--- src/rtl/stream_demultiplexer.sv ---
// Valid/ready stream demultiplexer: routes each accepted word to one output channel or to all
// of them, with a single-entry holding slot per channel so one stalled consumer blocks only its own traffic.
module stream_demultiplexer #(
    parameter int                    DATA_WIDTH        = 32,
    parameter int                    NUMBER_OF_OUTPUTS = 4,
    parameter int                    SELECT_WIDTH      = $clog2(NUMBER_OF_OUTPUTS),
    parameter logic [DATA_WIDTH-1:0] INACTIVE_VALUE    = '0,
    parameter int                    COUNTER_WIDTH     = 16
) (
    input  logic                         clock,
    input  logic                         reset,
    input  logic [DATA_WIDTH-1:0]        inputData,
    input  logic [SELECT_WIDTH-1:0]      inputSelect,
    input  logic                         inputBroadcast,
    input  logic                         inputValid,
    output logic                         inputReady,
    output logic [DATA_WIDTH-1:0]        outputData [NUMBER_OF_OUTPUTS],
    output logic [NUMBER_OF_OUTPUTS-1:0] outputValid,
    input  logic [NUMBER_OF_OUTPUTS-1:0] outputReady,
    output logic                         dropPulse,
    output logic [COUNTER_WIDTH-1:0]     droppedCount
);

    localparam logic [SELECT_WIDTH:0] NumOutputs = (SELECT_WIDTH + 1)'(NUMBER_OF_OUTPUTS);

    logic [DATA_WIDTH-1:0]        slotData [NUMBER_OF_OUTPUTS];
    logic [NUMBER_OF_OUTPUTS-1:0] slotValid;
    logic [NUMBER_OF_OUTPUTS-1:0] slotFree;
    logic [NUMBER_OF_OUTPUTS-1:0] targetMask;
    logic                         selectInRange;
    logic                         accept;
    logic                         dropNext;

    always_comb begin
        slotFree      = ~slotValid | outputReady;
        selectInRange = {1'b0, inputSelect} < NumOutputs;
        targetMask    = '0;
        for (int unsigned i = 0; i < NUMBER_OF_OUTPUTS; i++) begin
            targetMask[i] = inputBroadcast || (inputSelect == SELECT_WIDTH'(i));
        end
        // Broadcast waits for every slot so all channels load together or none do.
        if (inputBroadcast) begin
            inputReady = &slotFree;
        end else if (selectInRange) begin
            inputReady = |(targetMask & slotFree);
        end else begin
            inputReady = 1'b1;
        end
        accept   = inputValid && inputReady;
        dropNext = accept && !inputBroadcast && !selectInRange;
    end

    always_ff @(posedge clock) begin
        if (!reset) begin
            slotValid    <= '0;
            dropPulse    <= 1'b0;
            droppedCount <= '0;
            for (int unsigned i = 0; i < NUMBER_OF_OUTPUTS; i++) begin
                slotData[i] <= '0;
            end
        end else begin
            for (int unsigned i = 0; i < NUMBER_OF_OUTPUTS; i++) begin
                if (accept && targetMask[i]) begin
                    slotValid[i] <= 1'b1;
                    slotData[i]  <= inputData;
                end else if (slotValid[i] && outputReady[i]) begin
                    slotValid[i] <= 1'b0;
                end
            end
            dropPulse <= dropNext;
            if (dropNext && (droppedCount != '1)) begin
                droppedCount <= droppedCount + COUNTER_WIDTH'(1);
            end
        end
    end

    always_comb begin
        outputValid = slotValid;
        for (int unsigned i = 0; i < NUMBER_OF_OUTPUTS; i++) begin
            outputData[i] = slotValid[i] ? slotData[i] : INACTIVE_VALUE;
        end
    end

endmodule

--- config.mk ---
export PLATFORM = ihp-sg13g2
export DESIGN_NAME = stream_demultiplexer
export DESIGN_NICKNAME = d
export VERILOG_FILES = /design/src/rtl/stream_demultiplexer.sv
export SDC_FILE = /design/constraint.sdc
export NUM_CORES = 1
export LEC_CHECK = 0
export ABC_CLOCK_PERIOD_IN_PS = 3400
export BUFFER_PORTS_ARGS = -buffer_cell sg13g2_buf_4
export CORE_MARGIN = 20
export CORE_UTILIZATION = 55
export CTS_BUF_LIST = sg13g2_buf_4 sg13g2_buf_8 sg13g2_buf_16
export CTS_CLUSTER_DIAMETER = 200
export DETAILED_ROUTE_END_ITERATION = 7
export MAX_ROUTING_LAYER = Metal4
export PLACE_DENSITY = 0.81
export SYNTH_ARGS = -nofsm -noshare
export SYNTH_HDL_FRONTEND = slang
export SYNTH_SLANG_ARGS = --single-unit
--- constraint.sdc ---
create_clock -name clock -period 3.4 [get_ports clock]
set_input_delay 0 -clock clock [delete_from_list [all_inputs] [get_ports clock]]
set_output_delay 0 -clock clock [all_outputs]
set_load 0.01 [all_outputs]
# == Word level (Yosys, flattened, before mapping) ==
# Memory sizes are Yosys's and may differ from the RTL's.
# Index checks and enable logic that the tools add are counted.
# op_classes
muxes,30
eq_ne,3
reduce_logical,20
bitwise_logic,7
# op_table
operator,count
2-to-1 mux 32 bit,8
2-to-1 mux 1 bit,22
logical AND 1 bit,9
nonzero test 2 bit,4
bitwise AND 4 bit,1
"== test 2 bit, second input constant",2
logical OR 1 bit,4
inverter 4 bit,1
bitwise OR 1 bit,4
bitwise OR 4 bit,1
AND reduction 4 bit,1
OR reduction 4 bit,1
"== test 2 x 1 -> 1 bit, second input constant",1
logical NOT 2 bit,1
# word_totals
inputBits,42
ff_bits,4
mem_count,1
ramBits,128
# memory_table
memory,words,word_bits,read_ports,rd_clocked_by_memory_dff,wr,line,rtl
slotData,4,32,4,0,4,26,logic [DATA_WIDTH-1:0] slotData [NUMBER_OF_OUTPUTS];

# == Depth between registers and ports, before layout ==
# Gate-level depths: netlist of run 1.
# logic_depth
depth_word,11
mapped_depth,9

# == Worst setup path before layout of run 1 ==
# OpenSTA, ideal clock, no wires.
# synth_path
path_kind,register to register
start,"reg slotValid[2], in the netlist outputValid[2]"
end,mem slotData[0][10]
slack_ns,2.159
n_path_buf,3
arrival_time_ns,1.119
setup_time_ns,0.122
synth_period_minus_slack_ns,1.241
stages_incl_launch_ff,9
cell_sequence,dfrbpq_1 buf_4 nand2b_2 nand4_1 a221oi_1 buf_2 nor2b_2 buf_8 mux2_1
# synth_rtl
item,line,rtl
from (decl),27,logic [NUMBER_OF_OUTPUTS-1:0] slotValid;
from (signal assigned),55,slotValid <= '0;
"from (signal, indexed assignment)",64,slotValid[i] <= 1'b1;
"from (signal, indexed assignment)",67,slotValid[i] <= 1'b0;
to (decl),26,

==> results of run 1 <==
per-stage QoR:
stage / utilization (%) / area (um^2)
finish: 80.9 / 17900
global route: 80.9 / 17900
CTS: 80.9 / 17900
detailed placement: 71.2 / 15800
global placement: 71.2 / 15800
floorplan: - / 13500
what timing repair did:
action	in CTS	in global routing
endpoints found under the setup margin	0	0
hold buffers	38	0
gates resized for setup	0	0
endpoints found under the hold margin	130	0
power by group through the flow:
stage                     registers, mW  logic [mW]  clock network, mW
after floorplan                    2.31       0.325                  0
after global placement             2.32       0.418                  0
after detailed placement           2.32       0.429                  0
after CTS                          2.31       0.462               1.97
after global routing               2.32       0.504               2.04
final                              2.31       0.467               1.96
layout make-up:
cell class	instances	area, um^2
flip-flops and latches	132	6470
multi-input cells	446	5240
fillers	799	4230
repair buffers	274	3600
clock buffers	49	1500
tie cells	149	1080
clock inverters	4	21.8
inverters	2	10.9
logic make-up after synthesis:
| logic type | count (synthesis) | share of synthesized area, % |
|---|---|---|
| AOI/OAI and AO/OA | 13 | 1.02 |
| buffers and inverters | 69 | 5.86 |
| DFF | 132 | 51.9 |
| muxes | 128 | 18.7 |
| other | 2 | 0.117 |
| and+or+nand+nor | 305 | 22.4 |
cell usage in the layout (no fill, tap or decap), drive strengths merged:
cell type      n
a21o           1
a21oi          8
a221oi         1
and2         289
buf          285
dfrbpq       132
dlygate4sd3   38
inv            6
mux2         128
nand2          2
nand2b         7
nand3b         1
nand4          1
nor2b          3
nor3           1
o21ai          3
or2            1
tiehi        132
tielo         17
metal layers:
layer / up-vias / track usage (%) / wire [um]
Metal1: 2841 / - / -
Metal3: 110 / 15.2 / 11700
Metal2: 2468 / 29.4 / 16600
Metal5: - / - / 0
Metal4: 0 / 0.0742 / 711
sequential cells by signal, indices dropped and copies added (netlist names):
name	flops
outputValid	4
slotData	128
path summary, 6_finish.rpt:
kind,slack (ps),to,from
hold / removal,80,slotData[1][4]$_SDFFCE_PN0P_,inputBroadcast
hold reg to reg,380,slotData[3][9]$_SDFFCE_PN0P_,slotData[3][9]$_SDFFCE_PN0P_
setup / recovery,1290,slotData[1][21]$_SDFFCE_PN0P_,outputValid[3]$_SDFFE_PN0P_
setup reg to reg,1290,slotData[1][21]$_SDFFCE_PN0P_,outputValid[3]$_SDFFE_PN0P_
critical path, cell delays in order, from the launching register on:
cell and delay, ps:
dfrbpq_1 220, buf_1 180, nand3b_1 140, o21ai_1 80, a221oi_1 180, o21ai_1 190
buf_1 210, buf_1 250, buf_1 280, mux2_1 220
==> impl_metrics.csv, run 1 <==
group,metric,value,unit
outcome,status,"complete, but fails checks",
outcome,violations,"max-fanout violations",
run,drv_cap,0,
clock_network,cts_buffer_depth,3,
route,drtAntennaViolNets,0,
power_and_ir_drop,peakVddDrop,0.00260,V
route,drt_wl_total,29.1,mm
logic_synthesis,ys_seq_area_share,51.9,%
timing,fin_crit,2110,ps
grt,grtUsageTotal,14.9,%
floorplanning,coreArea,22100,um^2
logic_synthesis,syn-cell-area,12400,um^2
logic_synthesis,synth.cells.most_frequent,"289 x and2_1, 132 x dfrbpq_1, 128 x mux2_1",
final_layout,fin_cells,1056,
timing,tightest_slew,342,ps
timing,hold_viol,0,
final_layout,syn2layout_area_growth,43.9,%
floorplanning,rows,39,
route,routed_via_density,5.13,
logic_synthesis,ys_ff_latch,132,
logic_synthesis,synth_ff_type,"dfrbpq_1",
grt,grt_pass1_wl,43.7,mm
timing,drv_fanout,1,
power_and_ir_drop,leakage,445,nW
setup_path,cp-start-kind,"flop",
grt,grt_remaining_overflow,0,
logic_synthesis,syn-mean-instance-area,19.2,um^2
final_layout,fin_nets,1096,
logic_synthesis,synth_area_leaders,"dfrbpq_1 52%, and2_1 21%, mux2_1 19%",
timing,setup_ws,1290,ps
worst_hold_path,hold_class,"input port to flop",
setup_path,cp-end-kind,"flop",
clock_network,post-cts-setup-buffers,0,
clock_network,cts_sinks,132,
clock_network,cts.clk_slew.worst_paths,20,ps
floorplanning,num_io_pins,192,
power_and_ir_drop,power_density,264,nW/um^2
logic_synthesis,synth_top_area_share,51.9,%
clock_network,cts_tree,"built",
clock_network,clk_latency,360,ps
timing,clock.fmax,0.475,GHz
grt,grt_max_degree,17,
power_and_ir_drop,clkPwrFrac,41.3,%
placement,place_inst,965,
worst_hold_path,holdPathStages,3,
logic_synthesis,yosys.area.top_type,"dfrbpq_1",
route,drt-pass1-iter-count,4,
setup_path,cp.arrival,2340,ps
placement,port_buffers,174,
power_and_ir_drop,seq_power_share,48.8,%
clock_network,cts_buffers,49,
grt,first_global_vias,5780,
timing,final.setup.tns,0,ps
placement,routabilityCongestion,0.727,
setup_path,cp.required,3640,ps
power_and_ir_drop,combPwrFrac,9.9,%
setup_path,path_class,"flop to flop",
timing,maxSlewHeadroom,86.4,%
logic_synthesis,syn_inst,649,
final_layout,antenna_cells,0,
clock_network,cts-root-buf,"buf_8",
route,via_count,5419,
route,drc_errors,0,
power_and_ir_drop,p_int,3.92,mW
timing,grt_setup_unrepaired,"false",
logic_synthesis,post-synth-top-count-cell,"and2_1",
floorplanning,die_w,190,um
final_layout,drive_gt1_share,21.5,%
grt,antenna_found_initial,0,
clock_network,cts_max_level,5,
placement,place_hpwl,22.0,mm
floorplanning,initial_core_util,56.2,%
floorplanning,tap_cells,0,
setup_path,r2r_cells,9,
logic_synthesis,netlist-cell-type-count,23,
timing,clock_skew,9.32,ps
logic_synthesis,yosys_warnings,1,
timing,final-setup-viol-count,0,
power_and_ir_drop,p_total,4.74,mW
power_and_ir_drop,p_sw,0.815,mW
setup_path,worstPathMaxFanout,8,
floorplanning,fp.dieH,190,um
route,wire_per_inst,27.5,um
route,first_iter_violations,360,
floorplanning,die_area,36300,um^2
timing,post-route-period-util,61.9,%
power_and_ir_drop,switching_share,17.2,%
placement,pre_cts_ws,1340,ps
timing,maxSlewViolCount,0,
timing,holdWs,82.7,ps
No activity file was read; power rests on OpenSTA's default activity.
==> run 2, diff against run 1 <==
Settings changed: ABC_CLOCK_PERIOD_IN_PS 3400 to 1700, CORE_UTILIZATION 55 to 49, PLACE_DENSITY 0.81 to 0.76.
Clock period 3.4 ns to 1.7 ns, I/O delays scaled along.
==> impl_metrics.csv, run 2 (same netlist as run 1, synthesis figures left out) <==
group,metric,value,unit
setup_path,path_class,"flop to flop",
setup_path,crit_start,"outputValid[1]$_SDFFE_PN0P_",
route,drt_wl_total,28.6,mm
final_layout,syn2layout_area_growth,45.0,%
clock_network,cts_buffer_depth,3,
clock_network,clk_latency,370,ps
setup_path,critical_path_depth,7,
final_layout,final_cell_mix,"289 x and2_1, 182 x buf_4, 132 x dfrbpq_1, 132 x tiehi, 128 x mux2_1",
grt,grt_pass1_wl,43.3,mm
floorplanning,num_io_pins,192,
clock_network,cts.clk_slew.worst_paths,30,ps
timing,drv_fanout,1,
route,routed_via_density,5.07,
placement,routabilityCongestion,0.706,
floorplanning,die_area,39800,um^2
timing,final-setup-viol-count,0,
timing,clock_skew,7.80,ps
power_and_ir_drop,p_total,9.50,mW
timing,maxSlewViolCount,0,
final_layout,largest_register_ffs,128,
clock_network,cts_tree,"built",
worst_hold_path,worstHoldStart,"reset",
setup_path,crit_end,"slotData[1][10]$_SDFFCE_PN0P_",
power_and_ir_drop,peakVddDrop,0.0209,V
timing,fin_crit,1550,ps
clock_network,cts_buffers,49,
setup_path,cp-start-kind,"flop",
final_layout,fin_nets,1103,
route,wire_per_inst,26.9,um
clock_network,cts_max_level,5,
setup_path,crit_path_top_delay_cell,"buf_1",
route,drtAntennaViolNets,0,
floorplanning,tap_cells,0,
final_layout,antenna_cells,0,
timing,final.setup.tns,0,ps
placement,port_buffers,174,
timing,hold_viol,0,
power_and_ir_drop,leakage,585,nW
timing,grt_setup_unrepaired,"false",
grt,antenna_found_initial,0,
floorplanning,die_w,199,um
power_and_ir_drop,power_density,526,nW/um^2
setup_path,timing.rr.start,"outputValid[1]$_SDFFE_PN0P_",
setup_path,cp.required,1940,ps
run,drv_cap,0,
grt,grtUsageTotal,13.5,%
timing,post-route-period-util,91.1,%
floorplanning,initial_core_util,50.6,%
timing,clock.fmax,0.646,GHz
timing,maxSlewHeadroom,86.2,%
setup_path,cp.arrival,1790,ps
timing,tightest_slew,346,ps
setup_path,timing.rr.end,"slotData[1][10]$_SDFFCE_PN0P_",
setup_path,ff2ff_setup_slack,150,ps
setup_path,crit_family,"compound AO/OA/AOI/OAI gates",
worst_hold_path,hold_class,"input port to flop",
setup_path,r2r_cells,7,
route,drc_errors,0,
grt,first_global_vias,5966,
grt,grt_remaining_overflow,0,
final_layout,top_register,"slotData",
route,via_count,5392,
setup_path,cp.buffers_inverters,2,
clock_network,cts-root-buf,"buf_8",
clock_network,cts_sinks,132,
grt,grt_max_degree,17,
route,drt-pass1-iter-count,4,
setup_path,worstPathMaxFanout,8,
setup_path,cp-end-kind,"flop",
floorplanning,coreArea,24600,um^2
outcome,violations,"max-fanout violations",
route,first_iter_violations,188,
placement,place_hpwl,22.5,mm
placement,placed_area,15900,um^2
floorplanning,rows,41,
outcome,status,"complete, but fails checks",
final_layout,fin_area,18000,um^2
final_layout,drive_gt1_share,22.7,%
setup_path,path_cells,"nand2b_2 -> o21ai_1 -> a221oi_1 -> buf_1 -> o21ai_1 -> buf_1 -> mux2_1",
setup_path,max_stage_delay,300,ps
floorplanning,fp.dieH,199,um
final_layout,final_common_cell,"and2_1",
==> run 2: changes by cell type in the layout (fill, tap and decap cells not counted) <==
cell           before  now
buf_4             174  182
buf_2               0    4
buf_8              33   35
dlygate4sd3_1      38   36
buf_1              62   57
==> run 2: cell type report <==
class / instances / area, um^2
clock inverters: 4 / 21.8
inverters: 2 / 10.9
flip-flops and latches: 132 / 6470
repair buffers: 281 / 3730
tie cells: 149 / 1080
multi-input cells: 446 / 5240
clock buffers: 49 / 1500
fillers: 1033 / 6570
==> run 2: worst min path at each step <==
stage,end,slack (ps),cells past startpoint
after floorplan,inputReady,130,2
after CTS,slotData[0][12]$_SDFFCE_PN0P_,50,4
after global routing,slotData[3][9]$_SDFFCE_PN0P_,60,4
after detailed placement,outputValid[0]$_SDFFE_PN0P_,250,3
after global placement,outputValid[0]$_SDFFE_PN0P_,250,3
final,slotData[3][6]$_SDFFCE_PN0P_,60,4
==> run 2: worst register-to-register path, stage by stage (launching register included) <==
cell and delay (ps):
dfrbpq_1 240, nand2b_2 100, o21ai_1 150, a221oi_1 150, buf_1 120, o21ai_1 150, buf_1 300, mux2_1 220
==> run 2: repair_timing <==
action / CTS / global route
setup buffers: 0 / 0
endpoints found under the hold margin: 132 / 0
hold buffers: 36 / 0
resized for setup: 0 / 0
==> run 2: routing by layer <==
metal | vias up | track usage (%) | routed length [um]
Metal4 | 0 | 0 | 623
Metal1 | 2859 | - | -
Metal2 | 2436 | 25.0 | 15700
Metal3 | 97 | 15.0 | 12200
Metal5 | - | - | 0
==> run 2: power breakdown <==
part | switching (mW) | internal, mW
clock | 1.13 | 2.79
sequential | 0.0848 | 4.53
combinational | 0.414 | 0.545
==> run 2: per-stage QoR <==
step | utilization [%] | cells | hold slack (ps) | setup WS, ps
2_1_floorplan | - | 796 | 129 | 459
3_3_place_gp | 64.7 | 974 | 252 | 249
3_5_place_dp | 64.7 | 974 | 251 | 182
4_1_cts | 73.3 | 1063 | 50.2 | 124
5_1_grt | 73.3 | 1063 | 57.6 | 3.19
6_report | 73.3 | 1063 | 63.7 | 152
==> run 3, diff against run 2 <==
Settings changed: CAP_MARGIN set to 40, HOLD_SLACK_MARGIN set to 0.1.
==> impl_metrics.csv, run 3 (same netlist as run 1, synthesis figures left out) <==
group,metric,value,unit
outcome,status,"complete, but fails checks",
outcome,violations,"max-fanout violations",
clock_network,cts-root-buf,"buf_8",
route,drc_errors,0,
timing,final-setup-viol-count,0,
timing,maxSlewHeadroom,86.4,%
final_layout,fin_nets,1105,
clock_network,clk_latency,370,ps
clock_network,cts_resized,0,
timing,clock.fmax,0.646,GHz
floorplanning,num_io_pins,192,
timing,hold_viol,0,
final_layout,antenna_cells,0,
setup_path,cp.arrival,1790,ps
clock_network,cts.clk_slew.worst_paths,20,ps
power_and_ir_drop,p_total,9.50,mW
final_layout,final_common_cell,"and2_1",
route,first_iter_violations,189,
placement,place_inst,974,
final_layout,largest_register_ffs,128,
placement,place_hpwl,22.5,mm
placement,pre_cts_ws,182,ps
power_and_ir_drop,leakage,583,nW
final_layout,final_cell_mix,"289 x and2_1, 182 x buf_4, 132 x dfrbpq_1, 132 x tiehi, 128 x mux2_1",
final_layout,drive_gt1_share,22.6,%
route,via_count,5408,
clock_network,cts_buffer_depth,3,
timing,final.setup.tns,0,ps
placement,routabilityCongestion,0.706,
placement,placed_area,15900,um^2
floorplanning,rows,41,
clock_network,cts_buffers,49,
final_layout,top_register,"slotData",
setup_path,cp-start-kind,"flop",
timing,clock_skew,7.42,ps
final_layout,syn2layout_area_growth,45.3,%
grt,grt_max_degree,17,
run,drv_cap,0,
timing,setup_ws,152,ps
grt,first_global_vias,5966,
power_and_ir_drop,peakVddDrop,0.0209,V
power_and_ir_drop,power_density,526,nW/um^2
floorplanning,coreArea,24600,um^2
clock_network,cts_max_level,5,
grt,grt_pass1_wl,43.3,mm
timing,fin_crit,1550,ps
grt,grtUsageTotal,13.5,%
timing,post-route-period-util,91.0,%
route,drt-pass1-iter-count,4,
clock_network,cts_sinks,132,
setup_path,cp.required,1940,ps
timing,maxSlewViolCount,0,
final_layout,fin_area,18100,um^2
route,drt_wl_total,28.6,mm
floorplanning,initial_core_util,50.6,%
floorplanning,die_area,39800,um^2
setup_path,path_class,"flop to flop",
worst_hold_path,hold_class,"input port to flop",
floorplanning,fp.dieH,199,um
placement,port_buffers,174,
setup_path,worstPathMaxFanout,8,
timing,tightest_slew,342,ps
grt,antenna_found_initial,0,
clock_network,cts_tree,"built",
setup_path,cp-end-kind,"flop",
final_layout,fin_cells,1065,
grt,grt_remaining_overflow,0,
route,drtAntennaViolNets,0,
route,routed_via_density,5.08,
timing,drv_fanout,1,
floorplanning,die_w,199,um
route,wire_per_inst,26.9,um
timing,grt_setup_unrepaired,"false",
floorplanning,tap_cells,0,
[run 3: changes by cell type in the layout (fill, tap and decap cells not counted), sizes merged]
cell         previous run  this run
dlygate4sd3            36        38
[run 3: layout make-up]
type                       count  area, um^2
fill                        1031        6540
sequential                   132        6470
multi-input combinational    446        5240
timing repair buffer         283        3760
clock buffer                  49        1500
tie                          149        1080
clock inverter                 4        21.8
inverter                       2        10.9
[run 3: worst paths after layout]
kind,start,end,slack (ps),cells after the start
min,inputSelect[0],outputValid[2]$_SDFFE_PN0P_,120,4
max,outputValid[1]$_SDFFE_PN0P_,slotData[1][10]$_SDFFCE_PN0P_,150,7
min reg2reg,outputValid[2]$_SDFFE_PN0P_,outputValid[2]$_SDFFE_PN0P_,340,2
max reg2reg,outputValid[1]$_SDFFE_PN0P_,slotData[1][10]$_SDFFCE_PN0P_,150,7
[run 3: per-stage QoR]
step / hold WS (ps) / util [%]
after floorplan: 129 / -
after global placement: 252 / 64.7
after detailed placement: 251 / 64.7
after CTS: 104 / 73.4
after global routing: 155 / 73.4
final: 117 / 73.4
[run 3: where the power goes]
part	total (mW)	switching (mW)	internal (mW)
combinational	0.963	0.415	0.548
clock	3.92	1.13	2.79
sequential	4.62	0.0855	4.53
total	9.50	1.63	7.87
[run 3: per-layer routing]
| metal | GRT usage, % | routed length (um) |
|---|---|---|
| Metal5 | - | 0 |
| Metal4 | 0 | 492 |
| Metal3 | 14.9 | 12300 |
| Metal2 | 25.1 | 15900 |
[run 3: critical path: stages (launching register included)]
cell and delay (ps):
dfrbpq_1 240, nand2b_2 100, o21ai_1 150, a221oi_1 150
buf_1 120, o21ai_1 150, buf_1 300, mux2_1 220
[run 3: repair_timing]
| action | 4_1_cts | 5_1_grt |
|---|---|---|
| setup buffers | 0 | 0 |
| hold buffers | 38 | 0 |
| hold endpoints to repair | 132 | 0 |
